**config.mk**
```make
export PLATFORM = asap7
export DESIGN_NAME = uart_tx_buffered
export DESIGN_NICKNAME = d
export VERILOG_FILES = /design/src/rtl/uart_pkg.sv /design/src/rtl/uart_tx_fifo.sv /design/src/rtl/uart_tx_buffered.sv
export SDC_FILE = /design/constraint.sdc
export NUM_CORES = 1
export LEC_CHECK = 0
export ABC_CLOCK_PERIOD_IN_PS = 337
export BUFFER_PORTS_ARGS = -buffer_cell BUFx2_ASAP7_75t_R
export CORE_MARGIN = 1.5
export CORE_UTILIZATION = 48
export CORNER = BC
export CTS_CLUSTER_SIZE = 8
export DETAILED_ROUTE_END_ITERATION = 6
export HOLD_SLACK_MARGIN = 8.0
export PLACE_DENSITY_LB_ADDON = 0.08
export SYNTH_ARGS = -nofsm -noshare
export SYNTH_HDL_FRONTEND = slang
export SYNTH_SLANG_ARGS = --single-unit
export TNS_END_PERCENT = 1
```
**constraint.sdc**
```tcl
# times in ps, capacitances in fF
create_clock -name clk -period 337 [get_ports clk]
set_clock_uncertainty 20 [all_clocks]
set_input_delay 0 -clock clk [delete_from_list [all_inputs] [get_ports clk]]
set_output_delay 0 -clock clk [all_outputs]
set_load 5 [all_outputs]
```
**src/rtl/uart_pkg.sv**
```systemverilog
// rtl/uart_pkg.sv - shared UART state type and default link constants
package uart_pkg;

  typedef enum logic [1:0] {IDLE, START, DATA, STOP} uart_state_t;

  localparam int UART_CLKS_PER_BIT = 8;
  localparam int UART_DATA_BITS    = 8;

endpackage

```
**src/rtl/uart_tx_fifo.sv**
```systemverilog
// rtl/uart_tx_fifo.sv - synchronous transmit FIFO, not fall-through
module uart_tx_fifo #(
  parameter int WIDTH = 8,
  parameter int DEPTH = 4
) (
  input  logic                     clk,
  input  logic                     reset_n,
  input  logic                     push_i,
  input  logic [WIDTH-1:0]         data_i,
  input  logic                     pop_i,
  output logic [WIDTH-1:0]         data_o,
  output logic                     full_o,
  output logic                     empty_o,
  output logic [$clog2(DEPTH):0]   level_o
);

  localparam int PW = $clog2(DEPTH);
  localparam int LW = PW + 1;

  logic [WIDTH-1:0] mem_q [DEPTH];
  logic [PW-1:0]    wr_q, rd_q;
  logic [LW-1:0]    level_q;
  logic             do_push, do_pop;

  assign full_o  = (level_q == LW'(DEPTH));
  assign empty_o = (level_q == '0);
  assign do_push = push_i && !full_o;
  assign do_pop  = pop_i && !empty_o;
  assign data_o  = mem_q[rd_q];
  assign level_o = level_q;

  always_ff @(posedge clk or negedge reset_n) begin
    if (!reset_n) begin
      for (int i = 0; i < DEPTH; i++) mem_q[i] <= '0;
      wr_q    <= '0;
      rd_q    <= '0;
      level_q <= '0;
    end else begin
      if (do_push) begin
        mem_q[wr_q] <= data_i;
        wr_q        <= wr_q + 1'b1;
      end
      if (do_pop) rd_q <= rd_q + 1'b1;
      // The full/empty guards on push and pop keep the level within 0..DEPTH.
      case ({do_push, do_pop})
        2'b10:   level_q <= level_q + 1'b1;
        2'b01:   level_q <= level_q - 1'b1;
        default: level_q <= level_q;
      endcase
    end
  end

endmodule

```
**src/rtl/uart_tx_buffered.sv**
```systemverilog
// rtl/uart_tx_buffered.sv - buffered UART transmitter: FIFO plus start/data/stop serialiser
module uart_tx_buffered
  import uart_pkg::*;
#(
  parameter int CLKS_PER_BIT = UART_CLKS_PER_BIT,
  parameter int DATA_BITS    = UART_DATA_BITS,
  parameter bit MSB_FIRST    = 1'b1,
  parameter int FIFO_DEPTH   = 4
) (
  input  logic                          clk,
  input  logic                          reset_n,
  input  logic [DATA_BITS-1:0]          tx_data,
  input  logic                          tx_valid,
  output logic                          tx_ready,
  output logic                          uart_tx,
  output logic                          busy,
  output logic [$clog2(FIFO_DEPTH):0]   fifo_level
);

  localparam int BW  = $clog2(CLKS_PER_BIT);
  localparam int BCW = $clog2(DATA_BITS);
  localparam logic [BW-1:0]  BAUD_LAST = BW'(CLKS_PER_BIT - 1);
  localparam logic [BCW-1:0] BIT_LAST  = BCW'(DATA_BITS - 1);

  uart_state_t          state_q, state_d;
  logic [BW-1:0]        baud_q, baud_d;
  logic [BCW-1:0]       bit_q, bit_d;
  logic [DATA_BITS-1:0] shift_q, shift_d;
  logic                 tx_q, tx_d;

  logic                 pop;
  logic                 fifo_full, fifo_empty;
  logic [DATA_BITS-1:0] fifo_data;
  logic                 baud_last, out_bit;
  logic [DATA_BITS-1:0] shifted;

  uart_tx_fifo #(.WIDTH(DATA_BITS), .DEPTH(FIFO_DEPTH)) u_fifo (
    .clk     (clk),
    .reset_n (reset_n),
    .push_i  (tx_valid),
    .data_i  (tx_data),
    .pop_i   (pop),
    .data_o  (fifo_data),
    .full_o  (fifo_full),
    .empty_o (fifo_empty),
    .level_o (fifo_level)
  );

  assign baud_last = (baud_q == BAUD_LAST);
  assign out_bit   = MSB_FIRST ? shift_q[DATA_BITS-1] : shift_q[0];
  assign shifted   = MSB_FIRST ? {shift_q[DATA_BITS-2:0], 1'b0} : {1'b0, shift_q[DATA_BITS-1:1]};

  always_comb begin
    state_d = state_q;
    baud_d  = baud_q;
    bit_d   = bit_q;
    shift_d = shift_q;
    tx_d    = tx_q;
    pop     = 1'b0;
    if (state_q != IDLE) baud_d = baud_last ? '0 : baud_q + 1'b1;
    case (state_q)
      IDLE: if (!fifo_empty) begin
        pop     = 1'b1;
        shift_d = fifo_data;
        tx_d    = 1'b0;
        baud_d  = '0;
        state_d = START;
      end
      START: if (baud_last) begin
        tx_d    = out_bit;
        shift_d = shifted;
        bit_d   = '0;
        state_d = DATA;
      end
      DATA: if (baud_last) begin
        if (bit_q == BIT_LAST) begin
          tx_d    = 1'b1;
          state_d = STOP;
        end else begin
          tx_d    = out_bit;
          shift_d = shifted;
          bit_d   = bit_q + 1'b1;
        end
      end
      STOP: if (baud_last) begin
        // Reloading straight from STOP keeps back-to-back frames contiguous.
        if (!fifo_empty) begin
          pop     = 1'b1;
          shift_d = fifo_data;
          tx_d    = 1'b0;
          state_d = START;
        end else begin
          state_d = IDLE;
        end
      end
      default: state_d = IDLE;
    endcase
  end

  always_ff @(posedge clk or negedge reset_n) begin
    if (!reset_n) begin
      state_q <= IDLE;
      baud_q  <= '0;
      bit_q   <= '0;
      shift_q <= '0;
      tx_q    <= 1'b1;
    end else begin
      state_q <= state_d;
      baud_q  <= baud_d;
      bit_q   <= bit_d;
      shift_q <= shift_d;
      tx_q    <= tx_d;
    end
  end

  assign uart_tx  = tx_q;
  assign tx_ready = !fifo_full;
  assign busy     = (state_q != IDLE) || !fifo_empty;

endmodule

```
# Word-level counts from Yosys, hierarchy flattened
# Index checks and enable logic that the tools add are counted.
# Widths: inputs -> output; s select.
dict set report classes {
  add_sub_neg 6
  magnitude_cmp 3
  eq_ne 14
  muxes 37
  bitwise_logic 2
  n_reduce_logical 15
}
# cell n
set op_table {}
lappend op_table {{$mux 8} 8}
lappend op_table {{$bwmux 32} 1}
lappend op_table {{$pmux 8 s4} 1}
lappend op_table {{$mux 3} 7}
lappend op_table {{$bmux 8 s2} 1}
lappend op_table {{$demux 8 s2} 1}
lappend op_table {{$ne 2x2->1 const B} 6}
lappend op_table {{$pmux 3 s2} 2}
lappend op_table {{$mux 2} 5}
lappend op_table {{$add 3x1->3 const B} 3}
lappend op_table {{$eq 3x3->1 const B} 3}
lappend op_table {{$mux 1} 8}
lappend op_table {{$pmux 2 s4} 1}
lappend op_table {{$reduce_and 4->1} 2}
lappend op_table {{$eq 2x2->1 const B} 3}
lappend op_table {{$ge 3x3->1 const B} 2}
lappend op_table {{$not 2->3} 2}
lappend op_table {{$reduce_bool 2->1} 3}
lappend op_table {{$reduce_and 5->1} 1}
lappend op_table {{$add 2x1->2 const B} 2}
lappend op_table {{$eq 2x1->1 const B} 2}
lappend op_table {{$pmux 1 s4} 1}
lappend op_table {{$logic_and 1x1->1} 3}
lappend op_table {{$logic_not 3->1} 1}
lappend op_table {{other kinds (7)} 8}
dict set report totals {
  register_bits 56
  in_bits 11
  out_inout_bits 6
  wordCells 89
}

# Depth between registers and ports, before layout
# Gate-level depths: netlist of run 1.
dict set report depth {
  depth_word 7
  mapped_depth 9
  ltp_nobuf 5
}

# Hierarchy
# From an unflattened synthesis of run 1, not the netlist that was laid out.
dict set report unflattened {
  cells_unflattened 325
  hier_area_um2 47.239
}
# module instances cells_each area_per_inst_um2 seq_area_each_um2
set modules_own_cells {}
lappend modules_own_cells {uart_tx_fifo 1 211 30.531 14.784}
lappend modules_own_cells {uart_tx_buffered 1 114 16.709 6.444}

# Worst setup path before layout of run 1
# No wires, ideal clock.
dict set report synth_timing {
  path_kind {flip-flop to flip-flop}
  startpoint {register u_fifo.level_q[1], in the netlist u_fifo.level_o[1]}
  endpoint {register shift_q[0]}
  setup_time_ps 15.3
  arrival_time_ps 170.5
  required_time_ps 301.7
  path_slack_ps 131.2
  path_stages_with_launch 7
  n_path_buf 1
  period_less_slack_ps 205.8
  path_cell_list {DFFASRHQNx1 > AND3x1 > OA21x2 > OA22x2 > BUFx3 > OR4x1 > OAI21x1}
}
dict set report synth_via {
  elab_chain_len 4
}
# element line
set synth_lines {}
lappend synth_lines {{start, declared} uart_tx_fifo.sv:22} ;# logic [LW-1:0] level_q;
lappend synth_lines {{start signal, assigned} uart_tx_fifo.sv:46} ;# 2'b10: level_q <= level_q + 1'b1;
lappend synth_lines {{start signal, assigned} uart_tx_fifo.sv:47} ;# 2'b01: level_q <= level_q - 1'b1;
lappend synth_lines {{start signal, assigned} uart_tx_fifo.sv:48} ;# default: level_q <= level_q;
lappend synth_lines {{$logic_not 3->1 (*)} uart_tx_fifo.sv:26} ;# assign empty_o = (level_q == '0);
lappend synth_lines {{$mux 8 (*)} -}
lappend synth_lines {{$mux 8} -}
lappend synth_lines {{$pmux 8 s4 (*)} -}
lappend synth_lines {{end signal, assigned} uart_tx_buffered.sv:111} ;# shift_q <= shift_d;
lappend synth_lines {{end, declared} uart_tx_buffered.sv:28} ;# logic [DATA_BITS-1:0] shift_q, shift_d;
# Every way passes the cells marked *; elsewhere a longest branch is shown, timed or not. The select of a mux whose other input is x is not followed.
# A chain may end at the register's enable or synchronous reset.

# Final worst setup path of run 1
dict set report layout_timing {
  startpoint {register u_fifo.level_q[0], in the netlist u_fifo.level_o[0]}
  endpoint {register u_fifo.mem_q[30] in the netlist's numbering}
}
dict set report layout_via {
  elab_chain_len 3
}
# element line
set layout_lines {}
lappend layout_lines {{$eq 3x3->1} uart_tx_fifo.sv:25} ;# assign full_o = (level_q == LW'(DEPTH));
lappend layout_lines {{$logic_not 1->1} uart_tx_fifo.sv:27} ;# assign do_push = push_i && !full_o;
lappend layout_lines {{$logic_and 1x1->1} uart_tx_fifo.sv:27}
lappend layout_lines {{end signal, assigned by index} uart_tx_fifo.sv:40} ;# mem_q[wr_q] <= data_i;
lappend layout_lines {{end, declared} uart_tx_fifo.sv:20} ;# logic [WIDTH-1:0] mem_q [DEPTH];
# No other way between the ends.

==> flow_metrics.env, run 1 <==
export IMPL_htree_levels=2
export IMPL_synthDistinctLibCells=35
export IMPL_relSlewSlack_pct=67.1
export IMPL_die_h_um=12.7
export IMPL_max_cap_violations=0
export IMPL_grt_overflow=0
export IMPL_cts_setup_buffers=0
export IMPL_clkSinkCount=56
export IMPL_r2r_slack_ps=86
export IMPL_synthArstFlopShare_pct=100
export IMPL_cts_buffers=5
export IMPL_final_setup_viol_count=0
export IMPL_p_int_uw=566
export IMPL_start_util_pct=49.7
export IMPL_grt_use_total_pct=6.22
export IMPL_finalCritPeriodShare_pct=74.5
export IMPL_netlist_top_cells_area="DFFASRHQNx1, AO21x1, NAND2x1, NOR2x1, OA211x2"
export IMPL_grt_setup_unrepaired="no"
export IMPL_clk_pin_slew_ps=36
export IMPL_finalCriticalPeriod_ps=251
export IMPL_post_cts_resized=0
export IMPL_dp_cells=431
export IMPL_min_delay_path_class="primary input to register"
export IMPL_final_max_slew_viol_count=0
export IMPL_ioPinCount=17
export IMPL_hpwl_um=542
export IMPL_fp_dieW_um=12.7
export IMPL_drc=0
export IMPL_via_per_inst=6.13
export IMPL_switching_power_uw=320
export IMPL_synth_area_sq_um=45.4
export IMPL_timing_hold_ws_ps=9.76
export IMPL_r2r_start="u_fifo.level_o[0]"
export IMPL_combPwrFrac_pct=40.6
export IMPL_grt_max_degree=33
export IMPL_layout_setup_ws_ps=86.0
export IMPL_hold_depth=7
export IMPL_stdcell_area_sq_um=53.7
export IMPL_vias=3085
export IMPL_power_density_nw_per_um2=16500
export IMPL_critPathKind="register to register"
export IMPL_p_leak_nw=26.4
export IMPL_required_ps=349
export IMPL_yosys_warnings=1
export IMPL_synth_top_area_share_pct=46.7
export IMPL_fin_tns_setup_ps=0
export IMPL_clk_path_buf_depth=2
export IMPL_pre_cts_slack_ps=104
export IMPL_netlist_instances=310
export IMPL_status="finished clean"
export IMPL_synth_top_area_cell="DFFASRHQNx1"
export IMPL_grt_pass1_wl_um=1340
export IMPL_critPathMaxFanout=16
export IMPL_netSwitchingFraction_pct=36.1
export IMPL_synth_seq_cells=56
export IMPL_power_total_uw=887
export IMPL_first_global_vias=2873
export IMPL_final_util_pct=58.8
export IMPL_multi_input_area_sq_um=19.9
export IMPL_worstHoldEndpoint="u_fifo.mem_q[15]"
export IMPL_postRouteAntennaNets=0
export IMPL_drive_gt1_share_pct=34.2
export IMPL_dr_pass1_iters=3
export IMPL_crit_path_end_kind="register"
export IMPL_arrival_ps=263
export IMPL_ir_worst_vdd_uv=3970
export IMPL_fillCellCount=522
export IMPL_worstReg2RegEnd="u_fifo.mem_q[30]"
export IMPL_max_freq_mhz=3980
export IMPL_start_kind="register"
export IMPL_drt_iter0_markers=69
export IMPL_dieArea_sq_um=162
export IMPL_clockRootBuffer="BUFx2"
export IMPL_routed_wl_um=803
export IMPL_gp_congestion=0.511
export IMPL_dpl_cell_area_sq_um=48.5
export IMPL_syn2layout_area_growth_pct=18.3
export IMPL_hold_viol=0
export IMPL_power_frac_seq_pct=47.0
export IMPL_stdcell_count=503
export IMPL_nets=443
export IMPL_yosysSeqAreaShare_pct=46.7
export IMPL_ys_flop_type="DFFASRHQNx1"
export IMPL_ff_latch_area_sq_um=21.2
export IMPL_pwr_share_clk_pct=12.4
export IMPL_worstMarginPinSlew_ps=105
export IMPL_diodes=0
export IMPL_min_from="tx_data[7]"
export IMPL_fp_coreArea_sq_um=91.3
export IMPL_clock_latency_ps=44
export IMPL_r2r_cells=5
export IMPL_wl_per_cell_um=1.60
export IMPL_cts_tree="built"
export IMPL_syn_area_per_cell_sq_um=0.147
export IMPL_fp_row_count=35
export IMPL_io_buffers=16
export IMPL_cts_hold_buf=64
-- worst max path at each step --
stage          depth (start not counted)  slack (ps)              start               end
6_report                               5          86  u_fifo.level_o[0]  u_fifo.mem_q[30]
4_1_cts                                5          89  u_fifo.level_o[0]  u_fifo.mem_q[30]
2_1_floorplan                          6         131  u_fifo.level_o[1]        shift_q[0]
5_1_grt                                5          83  u_fifo.level_o[0]  u_fifo.mem_q[30]
3_5_place_dp                           4         104  u_fifo.level_o[0]  u_fifo.mem_q[13]
3_3_place_gp                           4         107  u_fifo.level_o[0]  u_fifo.mem_q[13]
-- layout make-up --
class | instances | share of cell area, %
clock buffer | 7 | 0.950
clock inverter | 1 | 0.190
inverter | 34 | 2.79
multi-input combinational | 197 | 37.0
sequential | 56 | 39.5
tap | 70 | 3.80
tie | 56 | 4.56
timing repair buffer | 82 | 11.2
-- flip-flops by register name, summed over array words and instances (netlist names) --
register        count
baud_q              3
bit_q               3
shift_q             8
state_q             2
u_fifo.level_o      3
u_fifo.mem_q       32
u_fifo.rd_q         2
u_fifo.wr_q         2
uart_tx             1
-- power by group through the flow --
stage	Combinational, mW	Clock [mW]	Sequential, mW
4_1_cts	0.359	0.113	0.417
3_3_place_gp	0.317	0	0.423
2_1_floorplan	0.324	0	0.411
6_report	0.360	0.110	0.417
5_1_grt	0.378	0.119	0.423
3_5_place_dp	0.321	0	0.423
-- synthesized netlist by cell type (all sizes together) (2+ instances only) --
| cell | n |
|---|---|
| XNOR2 | 7 |
| BUF | 22 |
| OA211 | 15 |
| NOR3 | 3 |
| OA22 | 2 |
| NOR2 | 28 |
| XOR2 | 2 |
| AND2 | 4 |
| DFFASRHQN | 56 |
| AO21 | 43 |
| NAND2 | 31 |
| OR3 | 11 |
| OA21 | 17 |
| OR2 | 2 |
| OR4 | 2 |
| AO32 | 2 |
| OAI21 | 7 |
| INV | 34 |
| AND3 | 14 |
-- per-layer routing --
layer / routed length (um) / part of all wire [%] / up-vias / global-route usage [%]
M7: 0 / 0 / - / 0
M2: 352 / 44 / 1724 / 15.9
M5: 18 / 2.2 / 0 / 1.60
M1: - / - / 1212 / -
M4: 57 / 7.1 / 17 / 1.39
M6: 0 / 0 / 0 / 0
M3: 374 / 47 / 132 / 11.6
-- layout by cell type, fill, tap and decap left out, drive strengths merged, types with 14 or more instances in the layout --
cell type	netlist	final
AND3	14	14
AO21	43	43
BUF	22	89
DFFASRHQN	56	56
INV	34	35
NAND2	31	31
NOR2	28	28
OA21	17	17
OA211	15	15
TIEHI	1	56
-- worst max-delay path, stage by stage, from the launching register on --
cell         delay [ps]
DFFASRHQNx1          66
NAND2x2              19
OA21x2               26
AND3x1               60
AO21x2               28
BUFx2                13
-- logic make-up after synthesis --
kind of cell           synth area share (%)
other                                0.0963
flip-flops                             46.7
AND/OR/NAND/NOR                        19.6
AO/OA/AOI/OAI                          21.0
buffers and inverters                  9.34
XOR/XNOR                               3.21
(Power assumes the default switching activity.)
==> run 2: changes to the inputs <==
Settings changed: ABC_CLOCK_PERIOD_IN_PS 337 to 215.
Clock period 337 ps to 215 ps, I/O delays scaled along.
==> run 2 against run 1 <==
Against the previous run: largest power group unchanged; global-route usage is essentially flat; wire length grew 1.6%; critical path depth grew 1; count of clock-buffer cells in the layout shrank 2; combinational power grew 65%; via count grew 3.0%; cell count grew 4.2%; sequential power grew 53%; first-iteration DRC count grew 32%; clock power grew 61%; power grew 59%; die area is the same.
==> flow_metrics.env, run 2 (same netlist as run 1, synthesis figures left out) <==
export IMPL_status="finished clean"
export IMPL_arrival_ps=221
export IMPL_syn2layout_area_growth_pct=23.4
export IMPL_fillCellCount=513
export IMPL_max_freq_mhz=4750
export IMPL_wl_per_cell_um=1.56
export IMPL_ioPinCount=17
export IMPL_final_max_slew_viol_count=0
export IMPL_io_buffers=16
export IMPL_required_ps=225
export IMPL_fp_coreArea_sq_um=91.3
export IMPL_final_util_pct=61.4
export IMPL_grt_pass1_wl_um=1350
export IMPL_ff_latch_area_sq_um=21.2
export IMPL_cts_buffers=5
export IMPL_clockRootBuffer="BUFx2"
export IMPL_grt_use_total_pct=6.26
export IMPL_clk_path_buf_depth=2
export IMPL_crit_path_end_kind="register"
export IMPL_clkSinkCount=56
export IMPL_fp_dieW_um=12.7
export IMPL_start_kind="register"
export IMPL_regMostFlops="u_fifo.mem_q"
export IMPL_critPathKind="register to register"
export IMPL_postRouteAntennaNets=0
export IMPL_finalCriticalPeriod_ps=211
export IMPL_power_total_mw=1.41
export IMPL_via_per_inst=6.06
export IMPL_finalCritPeriodShare_pct=97.9
export IMPL_nets=464
export IMPL_fp_row_count=35
export IMPL_max_cap_violations=0
export IMPL_hpwl_um=554
export IMPL_grt_overflow=0
export IMPL_vias=3178
export IMPL_clk_pin_slew_ps=38
export IMPL_cts_tree="built"
export IMPL_gp_congestion=0.542
export IMPL_hold_viol=0
export IMPL_critPathMaxFanout=9
export IMPL_final_common_cell="BUFx2"
export IMPL_min_delay_path_class="primary input to register"
export IMPL_p_leak_nw=29.5
export IMPL_power_density_nw_per_um2=25200
export IMPL_grt_setup_unrepaired="yes"
export IMPL_htree_levels=2
export IMPL_drc=0
export IMPL_final_setup_viol_count=0
export IMPL_first_global_vias=2930
export IMPL_clock_latency_ps=45
export IMPL_largest_reg_flops=32
export IMPL_fin_tns_setup_ps=0
export IMPL_timing_hold_ws_ps=9.47
export IMPL_largestRegisters="u_fifo.mem_q: 32 flops, shift_q: 8 flops"
export IMPL_drt_iter0_markers=91
export IMPL_relSlewSlack_pct=81.5
export IMPL_multi_input_area_sq_um=20.0
export IMPL_grt_max_degree=28
export IMPL_drive_gt1_share_pct=37.7
export IMPL_dieArea_sq_um=162
export IMPL_start_util_pct=49.7
export IMPL_die_h_um=12.7
export IMPL_worstMarginPinSlew_ps=59.2
export IMPL_routed_wl_um=816
export IMPL_ir_worst_vdd_uv=6550
export IMPL_final_cell_mix="BUFx2, DFFASRHQNx1, TIEHIx1, AO21x1, INVx1"
export IMPL_diodes=0
export IMPL_dr_pass1_iters=3
run 2: report_power, final:
part	leakage (nW)	switching (mW)	internal (mW)
logic	22.7	0.273	0.320
registers	6.40	0.107	0.534
clock network	0.413	0.134	0.0433
run 2: cell type report:
class / instances / share of cell area (%)
multi-input combinational: 197 / 35.8
sequential: 56 / 37.9
tap: 70 / 3.64
clock inverter: 3 / 0.468
clock buffer: 5 / 0.650
inverter: 34 / 2.71
timing repair buffer: 103 / 14.5
tie: 56 / 4.37
run 2: path summary, 6_finish.rpt:
check,cells past startpoint,startpoint,slack [ps],end
max in group asynchronous,8,reset_n,131,uart_tx
setup / recovery,6,state_q[0],4,shift_q[2]
hold / removal,7,tx_data[5],9,u_fifo.mem_q[21]
hold reg to reg,1,shift_q[0],20,shift_q[0]
min in group asynchronous,8,reset_n,14,baud_q[0]
setup reg to reg,6,state_q[0],4,shift_q[2]
run 2: repair_timing:
action / in CTS / in global routing
hold buffers: 60 / 0
endpoints found under the hold margin: 93 / 0
setup endpoints to repair: 8 / 11
pin swaps: 0 / 2
gates resized for setup: 0 / 3
setup buffers: 2 / 2
run 2: layer usage:
metal | global-route usage [%] | wire length (um) | vias up
M7 | 0 | 0 | -
M6 | 0 | 0 | 0
M5 | 1.22 | 17 | 0
M4 | 1.53 | 56 | 15
M3 | 12.7 | 407 | 117
M2 | 15.0 | 335 | 1793
M1 | - | - | 1253
run 2: critical path: stages (launching register included):
cell and delay, ps:
DFFASRHQNx1 51, BUFx3 22, AO31x2 22, OA31x2 21, OA22x2 27, AO21x1 16, OA21x2 15
run 2: per-stage QoR:
| step | worst slack (ps) | instances | instance area (sq um) |
|---|---|---|---|
| 4_1_cts | 1.19 | 522 | 55.7 |
| 2_1_floorplan | 9.22 | 365 | 47.8 |
| 6_report | 4.46 | 524 | 56.0 |
| 5_1_grt | -1.02 | 524 | 56.0 |
| 3_3_place_gp | 8.70 | 452 | 50.5 |
| 3_5_place_dp | 4.72 | 452 | 50.5 |
==> run 3: changes to the inputs <==
Settings changed: ABC_CLOCK_PERIOD_IN_PS 215 to 250, CAP_MARGIN set to 5.
Clock period 215 ps to 250 ps, I/O delays scaled along.
==> run 3 against run 2 <==
Against the previous run: setup slack improved by 15 ps; design area shrank 2.5%; die area is the same; sequential share of layout area is 0.99 points higher; cell count shrank 2.5%; non-clock buffer count fell by 13; clock power decreased by 4%; critical path depth unchanged; count of clock-buffer cells in the layout grew 2; sequential power decreased by 12%; fmax fell by 8.6%; hold slack better by 0.94 ps; highest routed layer unchanged.
==> flow_metrics.env, run 3 (same netlist as run 1, synthesis figures left out) <==
export IMPL_critPathMaxFanout=16
export IMPL_drive_gt1_share_pct=35.4
export IMPL_worstMarginPinSlew_ps=113
export IMPL_p_leak_nw=27.4
export IMPL_fin_tns_setup_ps=0
export IMPL_ioPinCount=17
export IMPL_switching_power_uw=434
export IMPL_htree_levels=2
export IMPL_min_from="tx_data[1]"
export IMPL_status="finished clean"
export IMPL_final_setup_viol_count=0
export IMPL_dieArea_sq_um=162
export IMPL_vias=3146
export IMPL_power_density_nw_per_um2=22500
export IMPL_final_common_cell="BUFx2"
export IMPL_largestRegisters="u_fifo.mem_q: 32 flops, shift_q: 8 flops"
export IMPL_clockRootBuffer="BUFx2"
export IMPL_crit_path_end_kind="register"
export IMPL_wl_per_cell_um=1.59
export IMPL_grt_use_total_pct=6.21
export IMPL_slowest_stage="DFFASRHQNx1"
export IMPL_io_buffers=16
export IMPL_grt_overflow=0
export IMPL_grtUsagem2_pct=14.0
export IMPL_fp_coreArea_sq_um=91.3
export IMPL_worstPathCellList="NAND2x2, OA21x2, AND3x1, BUFx3, AO21x2, BUFx2"
export IMPL_max_cap_violations=0
export IMPL_cts_buffers=5
export IMPL_dp_cells=438
export IMPL_netSwitchingFraction_pct=35.4
export IMPL_critPathKind="register to register"
export IMPL_max_stage_delay_ps=68
export IMPL_final_cell_mix="BUFx2, DFFASRHQNx1, TIEHIx1, AO21x1, INVx1"
export IMPL_gr_usage_m4_pct=1.65
export IMPL_hold_viol=0
export IMPL_via_per_inst=6.16
export IMPL_nets=451
export IMPL_final_util_pct=59.8
export IMPL_hold_depth=7
export IMPL_clock_latency_ps=45
export IMPL_grt_setup_unrepaired="no"
export IMPL_start_kind="register"
export IMPL_clkSinkCount=56
export IMPL_arrival_ps=242
export IMPL_ir_worst_vdd_uv=6260
export IMPL_syn2layout_area_growth_pct=20.3
export IMPL_final_max_slew_viol_count=0
export IMPL_drc=0
export IMPL_fp_dieW_um=12.7
export IMPL_fillCellCount=509
export IMPL_grt_busiest_layer="M2"
export IMPL_die_h_um=12.7
export IMPL_diodes=0
export IMPL_postRouteAntennaNets=0
export IMPL_cts_setup_buffers=0
export IMPL_grt_pass1_wl_um=1360
export IMPL_combPwrFrac_pct=40.4
export IMPL_dr_pass1_iters=3
export IMPL_r2r_cells=6
export IMPL_required_ps=261
export IMPL_first_global_vias=2918
export IMPL_largest_reg_flops=32
export IMPL_relSlewSlack_pct=64.7
export IMPL_clk_pin_slew_ps=35
export IMPL_fp_row_count=35
export IMPL_finalCriticalPeriod_ps=230
export IMPL_start_util_pct=49.7
export IMPL_r2r_start="u_fifo.level_o[0]"
export IMPL_drt_iter0_markers=85
export IMPL_hpwl_um=526
export IMPL_cts_tree="built"
export IMPL_clk_path_buf_depth=2
export IMPL_p_int_uw=793
export IMPL_post_cts_resized=0
export IMPL_grt_max_degree=33
export IMPL_r2r_slack_ps=20
export IMPL_worstReg2RegEnd="u_fifo.mem_q[14]"
export IMPL_power_frac_seq_pct=45.8
export IMPL_pwr_share_clk_pct=13.8
export IMPL_worstHoldEndpoint="u_fifo.mem_q[25]"
export IMPL_stdcell_count=511
export IMPL_min_delay_path_class="primary input to register"
export IMPL_gp_congestion=0.530
export IMPL_regMostFlops="u_fifo.mem_q"
export IMPL_routed_wl_um=814
export IMPL_max_freq_mhz=4340
export IMPL_finalCritPeriodShare_pct=92.1
export IMPL_globalRoutem3Util_pct=13.1
## run 3: worst max-delay path: cells and delay by family, from the launching register on
| kind | cells | cell delay [ps] |
|---|---|---|
| compound gates | 2 | 48 |
| buf+inv | 2 | 38 |
| flops | 1 | 68 |
| simple gates | 2 | 39 |
## run 3: per-layer routing
layer	routed length, um	vias to the layer above
M1	-	1227
M2	330	1761
M3	411	139
M4	55	19
M5	16	0
M6	0	0
M7	0	-
## run 3: power groups by stage
stage	logic, mW	registers (mW)	clock network [mW]
finish	0.496	0.561	0.170
global placement	0.435	0.570	0
floorplan	0.437	0.554	0
detailed placement	0.437	0.571	0
CTS	0.494	0.561	0.172
global route	0.520	0.569	0.181
## run 3: layout make-up
cell class	count	area (sq um)	area share [%]
Clock buffer	7	0.671	1.23
Clock inverter	1	0.0729	0.133
Inverter	34	1.50	2.75
Multi-Input combinational cell	197	19.9	36.4
Sequential cell	56	21.2	38.9
Tap cell	70	2.04	3.74
Tie cell	56	2.45	4.48
Timing Repair Buffer	90	6.75	12.4
## run 3: worst max path at each step
stage	cells after the start	endpoint	from	slack, ps
after global placement	5	u_fifo.level_o[1]	state_q[0]	33
after detailed placement	5	u_fifo.level_o[1]	state_q[0]	31
final	6	u_fifo.mem_q[14]	u_fifo.level_o[0]	20
after global routing	6	u_fifo.mem_q[14]	u_fifo.level_o[0]	15
after floorplan	6	shift_q[0]	u_fifo.level_o[1]	44
after CTS	6	u_fifo.mem_q[14]	u_fifo.level_o[0]	22
## run 3: metrics by stage
step / power (mW) / setup slack [ps] / area [sq um] / hold WS, ps
after detailed placement: 1.01 / 30.7 / 49.1 / -0.949
after CTS: 1.23 / 22.1 / 54.6 / 8.86
after global placement: 1.00 / 32.8 / 49.1 / -1.10
after global routing: 1.27 / 14.9 / 54.6 / 9.00
final: 1.23 / 19.7 / 54.6 / 10.4
after floorplan: 0.991 / 44.2 / 47.8 / -45.8
## run 3: timing repair
| item | CTS | global route |
|---|---|---|
| setup endpoints to repair | 0 | 0 |
| hold endpoints to repair | 93 | 0 |
| hold buffers | 65 | 0 |
